## config.mk

```make
export PLATFORM = ihp-sg13g2
export DESIGN_NAME = seq_mem_d1_initiator
export DESIGN_NICKNAME = d
export VERILOG_FILES = /design/src/rtl/seq_mem_d1_initiator.sv
export SDC_FILE = /design/constraint.sdc
export NUM_CORES = 1
export LEC_CHECK = 0
export ABC_AREA = 1
export BUFFER_PORTS_ARGS = -buffer_cell sg13g2_buf_2
export CAP_MARGIN = 20
export CORE_ASPECT_RATIO = 0.5
export CORE_MARGIN = 17
export CORE_UTILIZATION = 48
export CTS_CLUSTER_SIZE = 6
export DETAILED_ROUTE_END_ITERATION = 10
export PLACE_DENSITY = 0.83
export SLEW_MARGIN = 20
export SYNTH_ARGS = -nofsm -noshare
export SYNTH_HDL_FRONTEND = slang
export SYNTH_SLANG_ARGS = --single-unit
```

## constraint.sdc

```tcl
create_clock -name clk -period 1.5 [get_ports clk]
set_input_delay 0.15 -clock clk [delete_from_list [all_inputs] [get_ports clk]]
set_output_delay 0.15 -clock clk [all_outputs]
set_load 0.02 [all_outputs]
```

## src/rtl/seq_mem_d1_initiator.sv

```systemverilog
// seq_mem_d1_initiator
//   Master-side sequencer for a single-port sequential memory (seq_mem_d1).
//   It takes burst read/write commands over valid/ready. Write beats stream
//   in on wr_*, and read words stream out on rsp_*. Only one memory access
//   is outstanding at a time, and read and write strobes are never high
//   together.
//
// Optional feature: define SEQ_MEM_BOUNDS_CHECK_EN to suppress accesses with
//   address >= SIZE. Such reads return 0 and such write beats are discarded.
//   Either case raises cmd_err alongside cmd_done. Without the macro every
//   address is issued unchanged and cmd_err is tied to 0.
//
// Ports
//   clk, reset          clock, synchronous active-high reset
//   cmd_*               burst command (write flag, start addr, len = words-1)
//   wr_valid/ready/data write beat stream (ready only while waiting for a beat)
//   rsp_valid/ready/    read word stream; rsp_last marks the final word
//     data/last
//   cmd_done, cmd_err   one-cycle completion pulse, error qualifier
//   mem_*               seq_mem_d1 interface (addr0, read_en, write_en, in,
//                       out, read_done, write_done)
module seq_mem_d1_initiator #(
    parameter int WIDTH    = 32,
    parameter int SIZE     = 64,
    parameter int IDX_SIZE = 8,
    parameter int LEN_W    = 8
) (
    input  logic                clk,
    input  logic                reset,
    input  logic                cmd_valid,
    output logic                cmd_ready,
    input  logic                cmd_write,
    input  logic [IDX_SIZE-1:0] cmd_addr,
    input  logic [LEN_W-1:0]    cmd_len,
    input  logic                wr_valid,
    output logic                wr_ready,
    input  logic [WIDTH-1:0]    wr_data,
    output logic                rsp_valid,
    input  logic                rsp_ready,
    output logic [WIDTH-1:0]    rsp_data,
    output logic                rsp_last,
    output logic                cmd_done,
    output logic                cmd_err,
    output logic [IDX_SIZE-1:0] mem_addr0,
    output logic                mem_read_en,
    output logic                mem_write_en,
    output logic [WIDTH-1:0]    mem_in,
    input  logic [WIDTH-1:0]    mem_out,
    input  logic                mem_read_done,
    input  logic                mem_write_done
);

    typedef enum logic [2:0] {
        IDLE, RD_ISSUE, RD_WAIT, RSP, WR_DATA, WR_WAIT, DONE
    } state_t;

    state_t              state, state_nxt;
    logic [IDX_SIZE-1:0] cur_addr, cur_addr_nxt;
    logic [LEN_W-1:0]    remaining, remaining_nxt;
    logic [WIDTH-1:0]    rsp_data_q, rsp_data_nxt;
    logic [IDX_SIZE-1:0] addr_inc;

    // Natural-width add: wraps modulo 2^IDX_SIZE.
    assign addr_inc = cur_addr + IDX_SIZE'(1);

    // Out-of-bounds flags for the command address, the next address of a
    // read burst, and the current address of a write beat.
    logic oob_cmd, oob_inc, oob_cur;

`ifdef SEQ_MEM_BOUNDS_CHECK_EN
    function automatic logic addr_oob(input logic [IDX_SIZE-1:0] a);
        return 32'(a) >= 32'(SIZE);
    endfunction

    assign oob_cmd = addr_oob(cmd_addr);
    assign oob_inc = addr_oob(addr_inc);
    assign oob_cur = addr_oob(cur_addr);

    // Sticky error: cleared when a command is accepted, set by any skipped
    // word. A read whose first word is out of range sets it at acceptance.
    logic err_q;
    logic err_clr, err_set;

    assign err_clr = (state == IDLE) && cmd_valid;
    assign err_set = ((state == IDLE) && cmd_valid && !cmd_write && oob_cmd)
                   | ((state == RSP) && rsp_ready && (remaining != '0) && oob_inc)
                   | ((state == WR_DATA) && wr_valid && oob_cur);

    always_ff @(posedge clk) begin
        if (reset)        err_q <= 1'b0;
        else if (err_set) err_q <= 1'b1;
        else if (err_clr) err_q <= 1'b0;
    end

    assign cmd_err = (state == DONE) && err_q;
`else
    assign oob_cmd = 1'b0;
    assign oob_inc = 1'b0;
    assign oob_cur = 1'b0;
    assign cmd_err = 1'b0;
`endif

    always_ff @(posedge clk) begin
        if (reset) begin
            state      <= IDLE;
            cur_addr   <= '0;
            remaining  <= '0;
            rsp_data_q <= '0;
        end else begin
            state      <= state_nxt;
            cur_addr   <= cur_addr_nxt;
            remaining  <= remaining_nxt;
            rsp_data_q <= rsp_data_nxt;
        end
    end

    assign rsp_data = rsp_data_q;

    always_comb begin
        state_nxt     = state;
        cur_addr_nxt  = cur_addr;
        remaining_nxt = remaining;
        rsp_data_nxt  = rsp_data_q;
        cmd_ready     = 1'b0;
        wr_ready      = 1'b0;
        rsp_valid     = 1'b0;
        rsp_last      = 1'b0;
        cmd_done      = 1'b0;
        mem_addr0     = '0;
        mem_read_en   = 1'b0;
        mem_write_en  = 1'b0;
        mem_in        = '0;

        case (state)
            IDLE: begin
                cmd_ready = 1'b1;
                if (cmd_valid) begin
                    cur_addr_nxt  = cmd_addr;
                    remaining_nxt = cmd_len;
                    if (cmd_write) begin
                        state_nxt = WR_DATA;
                    end else if (oob_cmd) begin
                        rsp_data_nxt = '0;
                        state_nxt    = RSP;
                    end else begin
                        state_nxt = RD_ISSUE;
                    end
                end
            end
            RD_ISSUE: begin
                mem_read_en = 1'b1;
                mem_addr0   = cur_addr;
                state_nxt   = RD_WAIT;
            end
            RD_WAIT: begin
                mem_addr0 = cur_addr;
                if (mem_read_done) begin
                    rsp_data_nxt = mem_out;
                    state_nxt    = RSP;
                end
            end
            RSP: begin
                rsp_valid = 1'b1;
                rsp_last  = (remaining == '0);
                if (rsp_ready) begin
                    if (remaining == '0) begin
                        state_nxt = DONE;
                    end else begin
                        remaining_nxt = remaining - LEN_W'(1);
                        cur_addr_nxt  = addr_inc;
                        if (oob_inc) begin
                            // Skipped word goes straight back out as zero.
                            rsp_data_nxt = '0;
                            state_nxt    = RSP;
                        end else begin
                            state_nxt = RD_ISSUE;
                        end
                    end
                end
            end
            WR_DATA: begin
                wr_ready  = 1'b1;
                mem_addr0 = cur_addr;
                if (wr_valid) begin
                    if (!oob_cur) begin
                        mem_write_en = 1'b1;
                        mem_in       = wr_data;
                        state_nxt    = WR_WAIT;
                    end else if (remaining == '0) begin
                        state_nxt = DONE;
                    end else begin
                        // Beat consumed and dropped; stay for the next one.
                        remaining_nxt = remaining - LEN_W'(1);
                        cur_addr_nxt  = addr_inc;
                    end
                end
            end
            WR_WAIT: begin
                mem_addr0 = cur_addr;
                if (mem_write_done) begin
                    if (remaining == '0) begin
                        state_nxt = DONE;
                    end else begin
                        remaining_nxt = remaining - LEN_W'(1);
                        cur_addr_nxt  = addr_inc;
                        state_nxt     = WR_DATA;
                    end
                end
            end
            DONE: begin
                cmd_done  = 1'b1;
                state_nxt = IDLE;
            end
            default: state_nxt = IDLE;
        endcase
    end

endmodule

```

## ihp-sg13g2_excerpts/config.mk

```make
# Some lines of ihp-sg13g2/config.mk
# The design's config.mk overrides what is set with ?=.
export DONT_USE_CELLS += \
sg13g2_lgcp_1 \
sg13g2_sighold \
sg13g2_slgcp_1 \
sg13g2_dfrbp_2
export MIN_ROUTING_LAYER    ?= Metal2
export MAX_ROUTING_LAYER    ?= Metal5
```

## ihp-sg13g2_excerpts/tech.lef

```lef
# Some lines of ihp-sg13g2/lef/sg13g2_tech.lef
LAYER Metal1
  TYPE ROUTING ;
  DIRECTION HORIZONTAL ;
  PITCH 0.42 ;
  WIDTH 0.16 ;
END Metal1
LAYER Metal2
  TYPE ROUTING ;
  DIRECTION VERTICAL ;
  PITCH 0.48 ;
  WIDTH 0.20 ;
END Metal2
LAYER Metal3
  TYPE ROUTING ;
  DIRECTION HORIZONTAL ;
  PITCH 0.42 ;
  WIDTH 0.20 ;
END Metal3
LAYER Metal4
  TYPE ROUTING ;
  DIRECTION VERTICAL ;
  PITCH 0.48 ;
  WIDTH 0.20 ;
END Metal4
LAYER Metal5
  TYPE ROUTING ;
  DIRECTION HORIZONTAL ;
  PITCH 0.42 ;
  WIDTH 0.20 ;
END Metal5
# Some lines of ihp-sg13g2/lef/sg13g2_stdcell.lef
SITE CoreSite
  CLASS CORE ;
  SIZE 0.48 BY 3.78 ;
END CoreSite
```

## ihp-sg13g2_excerpts/setRC.tcl

```tcl
# Some lines of ihp-sg13g2/setRC.tcl
# kohm/um and pF/um, for estimates until the routed wires are extracted.
set_layer_rc -layer Metal2 -resistance 2.53519E-03 -capacitance 1.69121E-04
set_layer_rc -layer Metal3 -resistance 1.54329E-03 -capacitance 1.82832E-04
set_layer_rc -layer Metal4 -resistance 6.31424E-04 -capacitance 1.66454E-04
set_layer_rc -layer Metal5 -resistance 6.84051E-04 -capacitance 8.57431E-05
set_wire_rc -signal -resistance 2.07259E-03 -capacitance 1.73072E-04
set_wire_rc -clock -resistance 2.48603E-03 -capacitance 1.44812E-04
```

## ihp-sg13g2_excerpts/cells.lib

```liberty
/* Excerpt of the cell library that the flow read, with its values unchanged. It holds, for a
   selection of cell families, the type with the most instances after synthesis (run 1). Some cells
   of the worst setup path after synthesis (run 1) are included. Delay tables are given for some
   arcs of that path, cut to the rows and columns near its slews and loads. The other tables are
   samples, cut to their first index points. Other cells, attributes and tables are omitted. */
/* ihp-sg13g2/lib/sg13g2_stdcell_typ_1p20V_25C.lib */
library (sg13g2_stdcell_typ_1p20V_25C) {
  delay_model : table_lookup;
  capacitive_load_unit (1,pf);
  leakage_power_unit : "1pW";
  time_unit : "1ns";
  voltage_unit : "1V";
  nom_temperature : 25;
  nom_voltage : 1.2;
  operating_conditions (sg13g2_stdcell_typ_1p20V_25C) {
    process : 1;
    temperature : 25;
    voltage : 1.2;
  }
  lu_table_template (TIMING_DELAY_7x7ds1) {
    variable_1 : input_net_transition;
    variable_2 : total_output_net_capacitance;
  }
  power_lut_template (passive_POWER_7x1ds1) {
    variable_1 : input_transition_time;
  }
  cell (sg13g2_buf_1) {
    area : 7.2576;
    pin (X) {
      direction : "output";
      function : "A";
      max_capacitance : 0.3;
      timing () {
        related_pin : "A";
        timing_sense : positive_unate;
        timing_type : combinational;
        cell_fall (TIMING_DELAY_7x7ds1) {
          index_1 ("0.0186, 0.0966, 0.174");
          index_2 ("0.001, 0.0234, 0.039");
          values ( \
            "0.0526983, 0.107891, 0.142774", \
            "0.0854813, 0.142136, 0.177085", \
            "0.105421, 0.163464, 0.198522" \
          );
        }
      }
    }
    pin (A) {
      direction : "input";
      capacitance : 0.00226339;
      rise_capacitance : 0.00229273;
      fall_capacitance : 0.00223405;
    }
  }
  cell (sg13g2_dfrbpq_1) {
    area : 48.9888;
    cell_leakage_power : 510.516;
    pin (Q) {
      direction : "output";
      function : "IQ";
      max_capacitance : 0.3;
      timing () {
        related_pin : "CLK";
        timing_sense : non_unate;
        timing_type : rising_edge;
        cell_fall (TIMING_DELAY_7x7ds1) {
          index_1 ("0.0186, 0.0966");
          index_2 ("0.001, 0.0234");
          values ( \
            "0.154285, 0.209118", \
            "0.191894, 0.246853" \
          );
        }
      }
    }
    pin (CLK) {
      direction : "input";
      capacitance : 0.00276968;
      rise_capacitance : 0.00296935;
      fall_capacitance : 0.00253673;
      internal_power () {
        rise_power (passive_POWER_7x1ds1) {
          index_1 ("0.0186, 0.0966");
          values ( \
            "0.0110468, 0.0106605" \
          );
        }
      }
    }
    pin (D) {
      direction : "input";
      capacitance : 0.00141962;
      rise_capacitance : 0.00140953;
      fall_capacitance : 0.00142972;
    }
    pin (RESET_B) {
      direction : "input";
      capacitance : 0.00508666;
      rise_capacitance : 0.00509659;
      fall_capacitance : 0.00507838;
    }
    ff (IQ,IQN) {
      clear : "RESET_B'";
      clocked_on : "CLK";
      next_state : "D";
    }
  }
  cell (sg13g2_inv_1) {
    area : 5.4432;
    cell_leakage_power : 63.0032;
    pin (Y) {
      direction : "output";
      function : "!(A)";
      max_capacitance : 0.3;
      timing () {
        related_pin : "A";
        timing_sense : negative_unate;
        timing_type : combinational;
        cell_rise (TIMING_DELAY_7x7ds1) {
          index_1 ("0.0186, 0.0966");
          index_2 ("0.001, 0.0234, 0.039");
          values ( \
            "0.0205647, 0.0848969, 0.128137", \
            "0.0398334, 0.127379, 0.172342" \
          );
        }
      }
    }
    pin (A) {
      direction : "input";
      capacitance : 0.00286745;
      rise_capacitance : 0.0029192;
      fall_capacitance : 0.00281571;
    }
  }
  cell (sg13g2_nand2_1) {
    area : 7.2576;
    cell_leakage_power : 81.2456;
    pin (Y) {
      direction : "output";
      function : "!(A*B)";
      max_capacitance : 0.3;
      timing () {
        related_pin : "A";
        timing_sense : negative_unate;
        timing_type : combinational;
        cell_fall (TIMING_DELAY_7x7ds1) {
          index_1 ("0.0186, 0.0966, 0.174, 0.3294");
          index_2 ("0.001, 0.0234, 0.039");
          values ( \
            "0.0301493, 0.124142, 0.187883", \
            "0.0529312, 0.165599, 0.230177", \
            "0.0657727, 0.201198, 0.27019", \
            "0.083334, 0.257155, 0.338092" \
          );
        }
      }
    }
    pin (A) {
      direction : "input";
      capacitance : 0.00288593;
      rise_capacitance : 0.00292764;
      fall_capacitance : 0.00284422;
    }
    pin (B) {
      direction : "input";
      capacitance : 0.00297812;
      rise_capacitance : 0.00309603;
      fall_capacitance : 0.0028602;
    }
  }
  cell (sg13g2_nor2_1) {
    area : 7.2576;
    pin (Y) {
      direction : "output";
      function : "!(A+B)";
      max_capacitance : 0.3;
      timing () {
        related_pin : "B";
        timing_sense : negative_unate;
        timing_type : combinational;
        cell_rise (TIMING_DELAY_7x7ds1) {
          index_1 ("0.0186, 0.0966, 0.174");
          index_2 ("0.001, 0.0234, 0.039");
          values ( \
            "0.0354437, 0.167884, 0.257977", \
            "0.0583183, 0.203188, 0.293381", \
            "0.0706742, 0.236449, 0.327929" \
          );
        }
      }
    }
    pin (A) {
      direction : "input";
      capacitance : 0.00304068;
      rise_capacitance : 0.00301218;
      fall_capacitance : 0.00306918;
    }
    pin (B) {
      direction : "input";
      capacitance : 0.00291906;
      rise_capacitance : 0.00299277;
      fall_capacitance : 0.00284534;
    }
  }
  cell (sg13g2_nor2b_1) {
    area : 9.072;
    pin (Y) {
      direction : "output";
      function : "!(A+!B_N)";
      max_capacitance : 0.3;
      timing () {
        related_pin : "A";
        timing_sense : negative_unate;
        timing_type : combinational;
        cell_rise (TIMING_DELAY_7x7ds1) {
          index_1 ("0.0186, 0.0966, 0.174");
          index_2 ("0.001, 0.0234");
          values ( \
            "0.035322, 0.168088", \
            "0.0582541, 0.20336", \
            "0.0706163, 0.236802" \
          );
        }
      }
    }
    pin (A) {
      direction : "input";
      capacitance : 0.00292348;
      rise_capacitance : 0.00299738;
      fall_capacitance : 0.00284958;
    }
    pin (B_N) {
      direction : "input";
      capacitance : 0.00226593;
      rise_capacitance : 0.00229613;
      fall_capacitance : 0.00223574;
    }
  }
}
```

# Use of the excerpt's cells after synthesis (run 1)
# synth_cells_by_type
cell_type	n	area_um2
inv_1	55	299.4
dfrbpq_1	51	2498.4
nand2_1	48	348.4
nor2b_1	47	426.4
nor2_1	37	268.5
buf_1	17	123.4
other types (24)	145	1402.5
total	400	5367.0

# Slew, load and delay along the worst setup path after synthesis (run 1)
# Ideal clock, no wire load.
# synth_path_start
kind	register to output
launch_clock_arrival_ns	0.0000
# synth_arcs
cell_type	arc	edges	input_slew_ns	fanout	output_load_pF	arc_delay_ns
dfrbpq_1	CLK -> Q	rise -> fall	0.0000	4	0.0116	0.1712
inv_1	A -> Y	fall -> rise	0.0448	4	0.0120	0.0625
nand2_1	A -> Y	rise -> fall	0.0604	4	0.0110	0.0890
nor2_1	B -> Y	fall -> rise	0.0793	4	0.0288	0.2264
nand2_1	A -> Y	rise -> fall	0.2516	6	0.0152	0.1729
buf_1	A -> X	fall -> fall	0.1358	10	0.0285	0.1644
nor2b_1	A -> Y	fall -> rise	0.0960	1	0.0200	0.1811
# synth_path_end
arrival_ns	1.0674
t_required_ns	1.3500
path_slack_ns	0.2826

==> metrics.csv, run 1 <==
metric;value;unit
syn-cell-area;0.005367;sq mm
globalplace.congestion;0.5149;
netlist_top_cells_area;dfrbpq_1 47%, nor2b_1 7.9%, a21oi_1 7.4%;
rows;19;
end_kind;register;
post_dp_cell_area;0.007357;sq mm
core-area;0.01069;sq mm
fin_ws;0.09883;ns
drt_iter0_markers;209;
p_leak;235.0;nW
hold_buffers;0;
drive_above_1_share;29.77;%
synth.distinct_cells;30;
min_period;1.401;ns
clkPwrFrac;14.0;%
finClkSkew;0.002621;ns
status;finished clean;
cts_root_buf;buf_8;
grt_max_degree;9;
grt_overflow;0;
taps;0;
dp_hpwl;11.11;mm
wl_per_cell;20.10;microns
p_sw_share;33.95;%
ir_worst_vdd;16260;uV
path_class;reg2reg;
synth.top_cell.area_share;46.55;%
tightestPinTransition;0.3493;ns
synth.avg_cell_area;13.42;sq um
yosysSeqAreaShare;46.55;%
diodes;0;
cp.required;1.55;ns
crit_arrival;1.45;ns
pwr-share-comb;42.4;%
finalHoldViolations;0;
drc;0;
postRouteAntennaNets;0;
cts_sinks;51;
syn_to_final_growth;42.39;%
antenna_found_initial;0;
h-tree-depth;3;
hold_class;in2reg;
ys.warnings.count;1;
p_total;5.607;mW
vias;3188;
layout.cells.most_common_list;171 x buf_2, 60 x inv_1, 51 x dfrbpq_1, 51 x tiehi;
layout_commonest_cell;buf_2;
setup-violations-final;0;
fmaxAchievable;713.7;MHz
die_y;108.8;microns
die-area;0.01996;sq mm
syn_inst;400;
clk_path_buf_depth;2;
power_density;733.7;mW/mm^2
report.final.slew_viol_count;0;
track_usage;8.670;%
drv_fanout;0;
io_pins;168;
clk_pin_slew;0.03;ns
wl;13.17;mm
numCtsBuffers;9;
dp_worst_setup_slack;0.2120;ns
finalCritPeriodShare;93.41;%
port_buffers;166;
slew_headroom;86.07;%
critical_path_peak_fanout;8;
grt_pass1_wl;20.35;mm
yosysTopAreaCell;dfrbpq_1;
fin_area;0.007642;sq mm
ys_seq_elements;51;
fin_nets;740;
start_kind;register;
cap_viol_max_count;0;
cts_tree;done;
die_w;183.5;microns
via_per_inst;4.867;
power_frac_seq;43.6;%
grt_pass1_vias;3159;
power_switching;1.904;mW
p_int;3.703;mW
clock_latency;0.17;ns
initial_core_util;50.22;%
first_pass_iters;4;
finalSetupTns;0;ns
critical path: stages, from the launching register on:
cell and delay (ns):
dfrbpq_1 0.21, nor2_2 0.10, nand3_1 0.16, nor3_2 0.16
nand3_1 0.13, buf_1 0.10, nand2_2 0.04, a21oi_2 0.08
buf_2 0.14, nand2_1 0.05, nor2b_1 0.09
metrics by stage:
stage	util, %	cells	hold slack, ns
finish	71.51	655	0.1229
global route	71.51	655	0.1188
detailed placement	68.85	637	0.2781
CTS	71.09	651	0.1177
floorplan	-	450	0.2059
global placement	68.85	637	0.2736
layout make-up:
| type | count | area, sq um |
|---|---|---|
| clock buffer | 9 | 212.3 |
| clock inverter | 5 | 27.22 |
| fill | 527 | 3045 |
| inverter | 55 | 299.4 |
| multi-input combinational | 271 | 2371 |
| sequential | 51 | 2498 |
| tie | 52 | 377.4 |
| timing repair buffer | 212 | 1856 |
power by group through the flow:
stage	Combinational [mW]	Clock (mW)	Sequential, mW
global route	2.67	0.852	2.47
global placement	2.32	0	2.44
CTS	2.35	0.800	2.44
floorplan	1.55	0	2.50
detailed placement	2.33	0	2.46
finish	2.38	0.784	2.45
repair_timing:
item	CTS	global route
setup endpoints to repair	0	26
resized for setup	0	6
setup buffers	0	4
sequential cells by signal, summed over array words and instances, names as in the netlist:
name       cells
state          3
remaining      8
cur_addr       8
rsp_data      32
kinds of logic after synthesis:
family	after synthesis	share of synthesized area, %
XOR/XNOR	1	0.2705
buffers and inverters	76	9.195
flip-flops	51	46.55
other	2	0.2705
AO/OA/AOI/OAI	91	15.58
AND/OR/NAND/NOR	179	28.13
cells in the mapped netlist, drive strengths merged:
library cell,instances
tielo,1
nand2b,6
a21o,1
nor3,7
xnor2,1
nand4,2
and2,1
nand2,54
dfrbpq,51
and3,1
o21ai,44
a22oi,1
nand3,18
tiehi,1
nor4,1
nor2,38
a21oi,45
nor2b,49
inv,55
buf,21
nand3b,1
or2,1
layer usage:
layer,vias to the layer above,wire (microns),GRT usage [%]
Metal1,1767,-,-
Metal2,1359,7980,24.08
Metal3,60,4796,11.92
Metal5,-,2,0
Metal4,2,385,0.1120
worst paths after layout:
check	startpoint	to	slack [ns]	cells after the start
worst min-delay path	reset	state[0]	0.12	2
worst max register to register	remaining[0]	cur_addr[5]	0.1	10
worst min register to register	rsp_data[25]	rsp_data[25]	0.28	2
worst max-delay path	remaining[0]	cur_addr[5]	0.1	10
No activity file was read; power rests on OpenSTA's default activity.
==> inputs of run 2 (changes only) <==
--- a/config.mk
+++ b/config.mk
@@ -9,7 +9,7 @@
 export BUFFER_PORTS_ARGS = -buffer_cell sg13g2_buf_2
 export CAP_MARGIN = 20
 export CORE_ASPECT_RATIO = 0.5
-export CORE_MARGIN = 17
+export CORE_MARGIN = 24
 export CORE_UTILIZATION = 48
 export CTS_CLUSTER_SIZE = 6
 export DETAILED_ROUTE_END_ITERATION = 10
==> run 2 against run 1 <==
Compared with the run above:
- final cell count down 0.15%
- clock power grew 2%
- cell area is 0.24% higher
- clock skew grew 0.0010 ns
- sequential power hardly changed
==> metrics.csv, run 2 (synthesized netlist as in run 1, its figures left out) <==
metric;value;unit
status;finished clean;
p_sw_share;34.36;%
pwr-share-comb;43.0;%
slew_headroom;85.55;%
grt_max_degree;9;
path_cells;nor2_2, nand3_1, nor3_2, nand3_1, buf_1, nand2_2, a21oi_2, buf_1, nand2_1, nor2b_1;
die_w;197.5;microns
core-area;0.01072;sq mm
h-tree-depth;3;
path_class;reg2reg;
start_kind;register;
cts_tree;done;
finalSetupTns;0;ns
drt_iter0_markers;185;
wl_per_cell;22.17;microns
grt_overflow;0;
die_y;122.8;microns
postRouteAntennaNets;0;
via_per_inst;4.809;
cts_root_buf;buf_8;
dp_worst_setup_slack;0.1783;ns
wl;14.50;mm
taps;0;
drive_above_1_share;29.97;%
grt_pass1_wl;21.79;mm
grt_pass1_vias;3124;
clk_path_buf_depth;2;
power_switching;1.959;mW
clock_latency;0.17;ns
rows;19;
port_buffers;166;
numCtsBuffers;9;
cap_viol_max_count;0;
hold_class;in2reg;
diodes;0;
ir_worst_vdd;11100;uV
slowest_stage;dfrbpq_2;
layout_commonest_cell;buf_2;
drc;0;
cts_sinks;51;
critical_path_peak_fanout;6;
setup-violations-final;0;
syn_to_final_growth;42.73;%
tightestPinTransition;0.3624;ns
track_usage;7.753;%
p_leak;238.2;nW
clk_pin_slew;0.03;ns
finClkSkew;0.003635;ns
min_period;1.375;ns
grt_setup_unrepaired;yes;
clkPwrFrac;14.1;%
fin_ws;0.1253;ns
fin_nets;739;
finalHoldViolations;0;
io_pins;168;
end_kind;register;
report.final.slew_viol_count;0;
fmaxAchievable;727.4;MHz
vias;3145;
power_frac_seq;42.9;%
cpLargestDelayFamily;simple AND/OR/NAND/NOR gates;
crit_arrival;1.43;ns
p_int;3.741;mW
largest_reg_flops;32;
max_stage_delay;0.20;ns
antenna_found_initial;0;
die-area;0.02425;sq mm
dp_hpwl;12.28;mm
first_pass_iters;4;
p_total;5.700;mW
drv_fanout;0;
power_density;744.1;mW/mm^2
hold_buffers;0;
hold_slack;0.1279;ns
initial_core_util;50.06;%
worst-path-buf-inv;2;
cp.required;1.55;ns
globalplace.congestion;0.5409;
layout.cells.most_common_list;167 x buf_2, 60 x inv_1, 51 x tiehi;
finalCritPeriodShare;91.64;%
-- run 2: final cells by class --
class / count / area (sq um)
tie: 52 / 377.4
clock buffer: 9 / 212.3
timing repair buffer: 211 / 1865
multi-input combinational: 271 / 2377
clock inverter: 5 / 27.22
fill: 546 / 3061
sequential: 51 / 2502
inverter: 55 / 299.4
-- run 2: layer usage --
metal	wire length [microns]	vias up	global-route usage, %
Metal5	0	-	0
Metal4	273	0	0
Metal3	5461	42	10.95
Metal2	8764	1344	21.20
Metal1	-	1759	-
-- run 2: worst paths after layout --
kind / endpoint / slack, ns / startpoint / cells past startpoint
setup / recovery: cur_addr[2] / 0.13 / remaining[1] / 10
hold reg to reg: rsp_data[12] / 0.28 / rsp_data[12] / 2
hold / removal: state[0] / 0.13 / reset / 2
setup reg to reg: cur_addr[2] / 0.13 / remaining[1] / 10
-- run 2: timing repair --
| action | in CTS | in global routing |
|---|---|---|
| setup endpoints to repair | 0 | 39 |
| endpoints found under the hold margin | 0 | 0 |
| setup buffers | 0 | 5 |
| gates resized for setup | 0 | 9 |
-- run 2: metrics by stage --
stage / instances / instance area, sq um / util (%)
after global placement: 635 / 7339 / 68.45
after global routing: 654 / 7660 / 71.45
final: 654 / 7660 / 71.45
after CTS: 649 / 7579 / 70.69
after detailed placement: 635 / 7339 / 68.45
after floorplan: 450 / 5730 / -
-- run 2: power by group through the flow --
stage	sequential [mW]	combinational, mW	clock, mW
6_report	2.45	2.45	0.802
5_1_grt	2.48	2.73	0.865
4_1_cts	2.44	2.38	0.816
3_5_place_dp	2.46	2.36	0
3_3_place_gp	2.45	2.33	0
2_1_floorplan	2.50	1.55	0
==> inputs of run 3 (changes only) <==
--- a/config.mk
+++ b/config.mk
@@ -5,7 +5,6 @@
 export SDC_FILE = /design/constraint.sdc
 export NUM_CORES = 1
 export LEC_CHECK = 0
-export ABC_AREA = 1
 export BUFFER_PORTS_ARGS = -buffer_cell sg13g2_buf_2
 export CAP_MARGIN = 20
 export CORE_ASPECT_RATIO = 0.5
==> run 3 against run 2 <==
Compared with the run above:
- synthesized cell count shrank 8.0%
- combinational power shrank 12%
- sequential share of layout area up 0.49 points
- via count decreased by 3.3%
- setup slack gained 0.015 ns
- critical path depth shrank 4
- final cell count fell by 6.3%
- flip-flop and latch count stayed put
- hold slack improved by 0.0016 ns
- global-route usage barely moved
- non-clock buffer count down 1
- utilization is 1.2 points lower
- largest power group unchanged
==> metrics.csv, run 3 <==
metric;value;unit
fin_nets;698;
clk_pin_slew;0.03;ns
postRouteAntennaNets;0;
dp_worst_setup_slack;0.1116;ns
path_class;reg2out;
yosysSeqAreaShare;46.65;%
start_kind;register;
tightestPinTransition;0.3285;ns
initial_core_util;49.96;%
finClkSkew;0.004269;ns
cp.required;1.35;ns
taps;0;
crit_arrival;1.21;ns
yosysTopAreaCell;dfrbpq_1;
largest_reg_flops;32;
grt_pass1_wl;21.58;mm
synth_most_common_cell;nand2_1;
p_int;3.612;mW
power_switching;1.754;mW
clk_path_buf_depth;2;
core-area;0.01072;sq mm
pwr-share-comb;40.2;%
grt_max_degree;9;
synth.distinct_cells;32;
slowest_stage;dfrbpq_1;
vias;3040;
globalplace.congestion;0.6122;
synth.top_cell.area_share;46.65;%
wl;14.56;mm
port_buffers;166;
grt_overflow;0;
fmaxAchievable;735.3;MHz
netlist_top_cells_area;dfrbpq_1 47%, nand2_1 9.6%, a21oi_1 9.5%;
drive_above_1_share;31.65;%
numCtsBuffers;9;
syn_to_final_growth;40.72;%
finalCritPeriodShare;90.67;%
report.final.slew_viol_count;0;
antenna_found_initial;0;
io_pins;168;
cap_viol_max_count;0;
clkPwrFrac;14.9;%
ir_worst_vdd;22010;uV
cts_sinks;51;
hold_class;in2reg;
synth.avg_cell_area;14.55;sq um
drt_iter0_markers;169;
die_y;122.7;microns
grt_setup_unrepaired;no;
max_stage_delay;0.25;ns
finalHoldViolations;0;
die-area;0.02422;sq mm
syn-cell-area;0.005356;sq mm
critical_path_peak_fanout;8;
grt_pass1_vias;3128;
layout.cells.most_common_list;175 x buf_2, 71 x nand2_1, 56 x a21oi_1;
setup-violations-final;0;
crit_top_cell;and2_1;
slew_headroom;86.90;%
syn_inst;368;
p_sw_share;32.69;%
finalSetupTns;0;ns
cts_tree;done;
wl_per_cell;23.75;microns
cts_root_buf;buf_8;
ys_seq_elements;51;
diodes;0;
ys.warnings.count;1;
die_w;197.4;microns
via_per_inst;4.959;
clock_latency;0.17;ns
first_pass_iters;4;
track_usage;7.801;%
min_period;1.360;ns
path_cells;inv_1, nand2_2, buf_1, and2_1, and2_1, buf_2;
layout_commonest_cell;buf_2;
h-tree-depth;3;
drv_fanout;0;
status;finished clean;
power_density;712.0;mW/mm^2
drc;0;
dp_hpwl;12.44;mm
synth-main-ff-cell;dfrbpq_1;
fin_ws;0.1399;ns
p_total;5.366;mW
end_kind;primary output;
rows;19;
hold_buffers;0;
power_frac_seq;44.9;%
p_leak;233.5;nW
synth_common_cells;71 x nand2_1, 56 x a21oi_1, 51 x dfrbpq_1;
## run 3: cell types whose count changed after synthesis, moves of 5 or more
cell	previous run	this run
inv_1	55	5
and2_1	1	50
nor2b_1	47	8
nand2_1	48	71
o21ai_1	44	21
nor2_1	37	18
nand3_1	18	5
a21oi_1	44	56
or2_1	1	7
nand2_2	6	1
## run 3: stage by stage
stage	std cells	hold slack (ns)	cell area, sq um	util (%)
2_1_floorplan	418	0.2558	5719	-
3_3_place_gp	595	0.2831	7249	67.61
3_5_place_dp	595	0.2898	7249	67.61
4_1_cts	609	0.1200	7488	69.84
5_1_grt	613	0.1255	7537	70.30
6_report	613	0.1295	7537	70.30
## run 3: layout make-up
type | count | area [sq um]
fillers | 574 | 3184
multi-input cells | 280 | 2538
flip-flops and latches | 51 | 2498
repair buffers | 210 | 1849
tie cells | 52 | 377.4
clock buffers | 9 | 212.3
inverters | 6 | 34.47
clock inverters | 5 | 27.22
## run 3: worst max-delay path: cells and delay by family, from the launching register on
kind	cells	cell delay, ns
DFF	1	0.25
buffers and inverters	3	0.39
and+or+nand+nor	3	0.39
## run 3: power groups by stage
stage          combinational [mW]  sequential (mW)  clock [mW]
2_1_floorplan                1.57             2.41           0
3_3_place_gp                 2.11             2.42           0
3_5_place_dp                 2.13             2.43           0
4_1_cts                      2.14             2.41       0.819
5_1_grt                      2.39             2.44       0.868
6_report                     2.16             2.41       0.798
## run 3: final timing paths
kind         slack (ns)          from           end  cells after the start
min reg2reg        0.30  rsp_data[22]  rsp_data[22]                      2
max reg2reg        0.15      state[1]  remaining[1]                      8
max                0.14      state[0]  mem_addr0[2]                      6
min                0.13         reset  rsp_data[21]                      2
## run 3: cell families (layout without fill, tap and decap cells)
kind of cell	Yosys count	after routing	share of synthesized area, %
buffers and inverters	35	230	5.861
other	2	52	0.2710
AND/OR/NAND/NOR	190	190	30.69
AO/OA/AOI/OAI	86	86	15.17
multiplexers	4	4	1.355
flip-flops	51	51	46.65
## run 3: metal layers
layer | up-vias | track usage [%] | wire length (microns)
Metal4 | 0 | 0 | 214
Metal2 | 1317 | 20.75 | 8535
Metal3 | 33 | 11.46 | 5810
Metal5 | - | 0 | 0
Metal1 | 1690 | - | -
## run 3: repair_timing
item / in CTS / in global routing
setup endpoints to repair: 0 / 48
gates resized for setup: 0 / 4
setup buffers: 0 / 4
endpoints found under the hold margin: 0 / 0
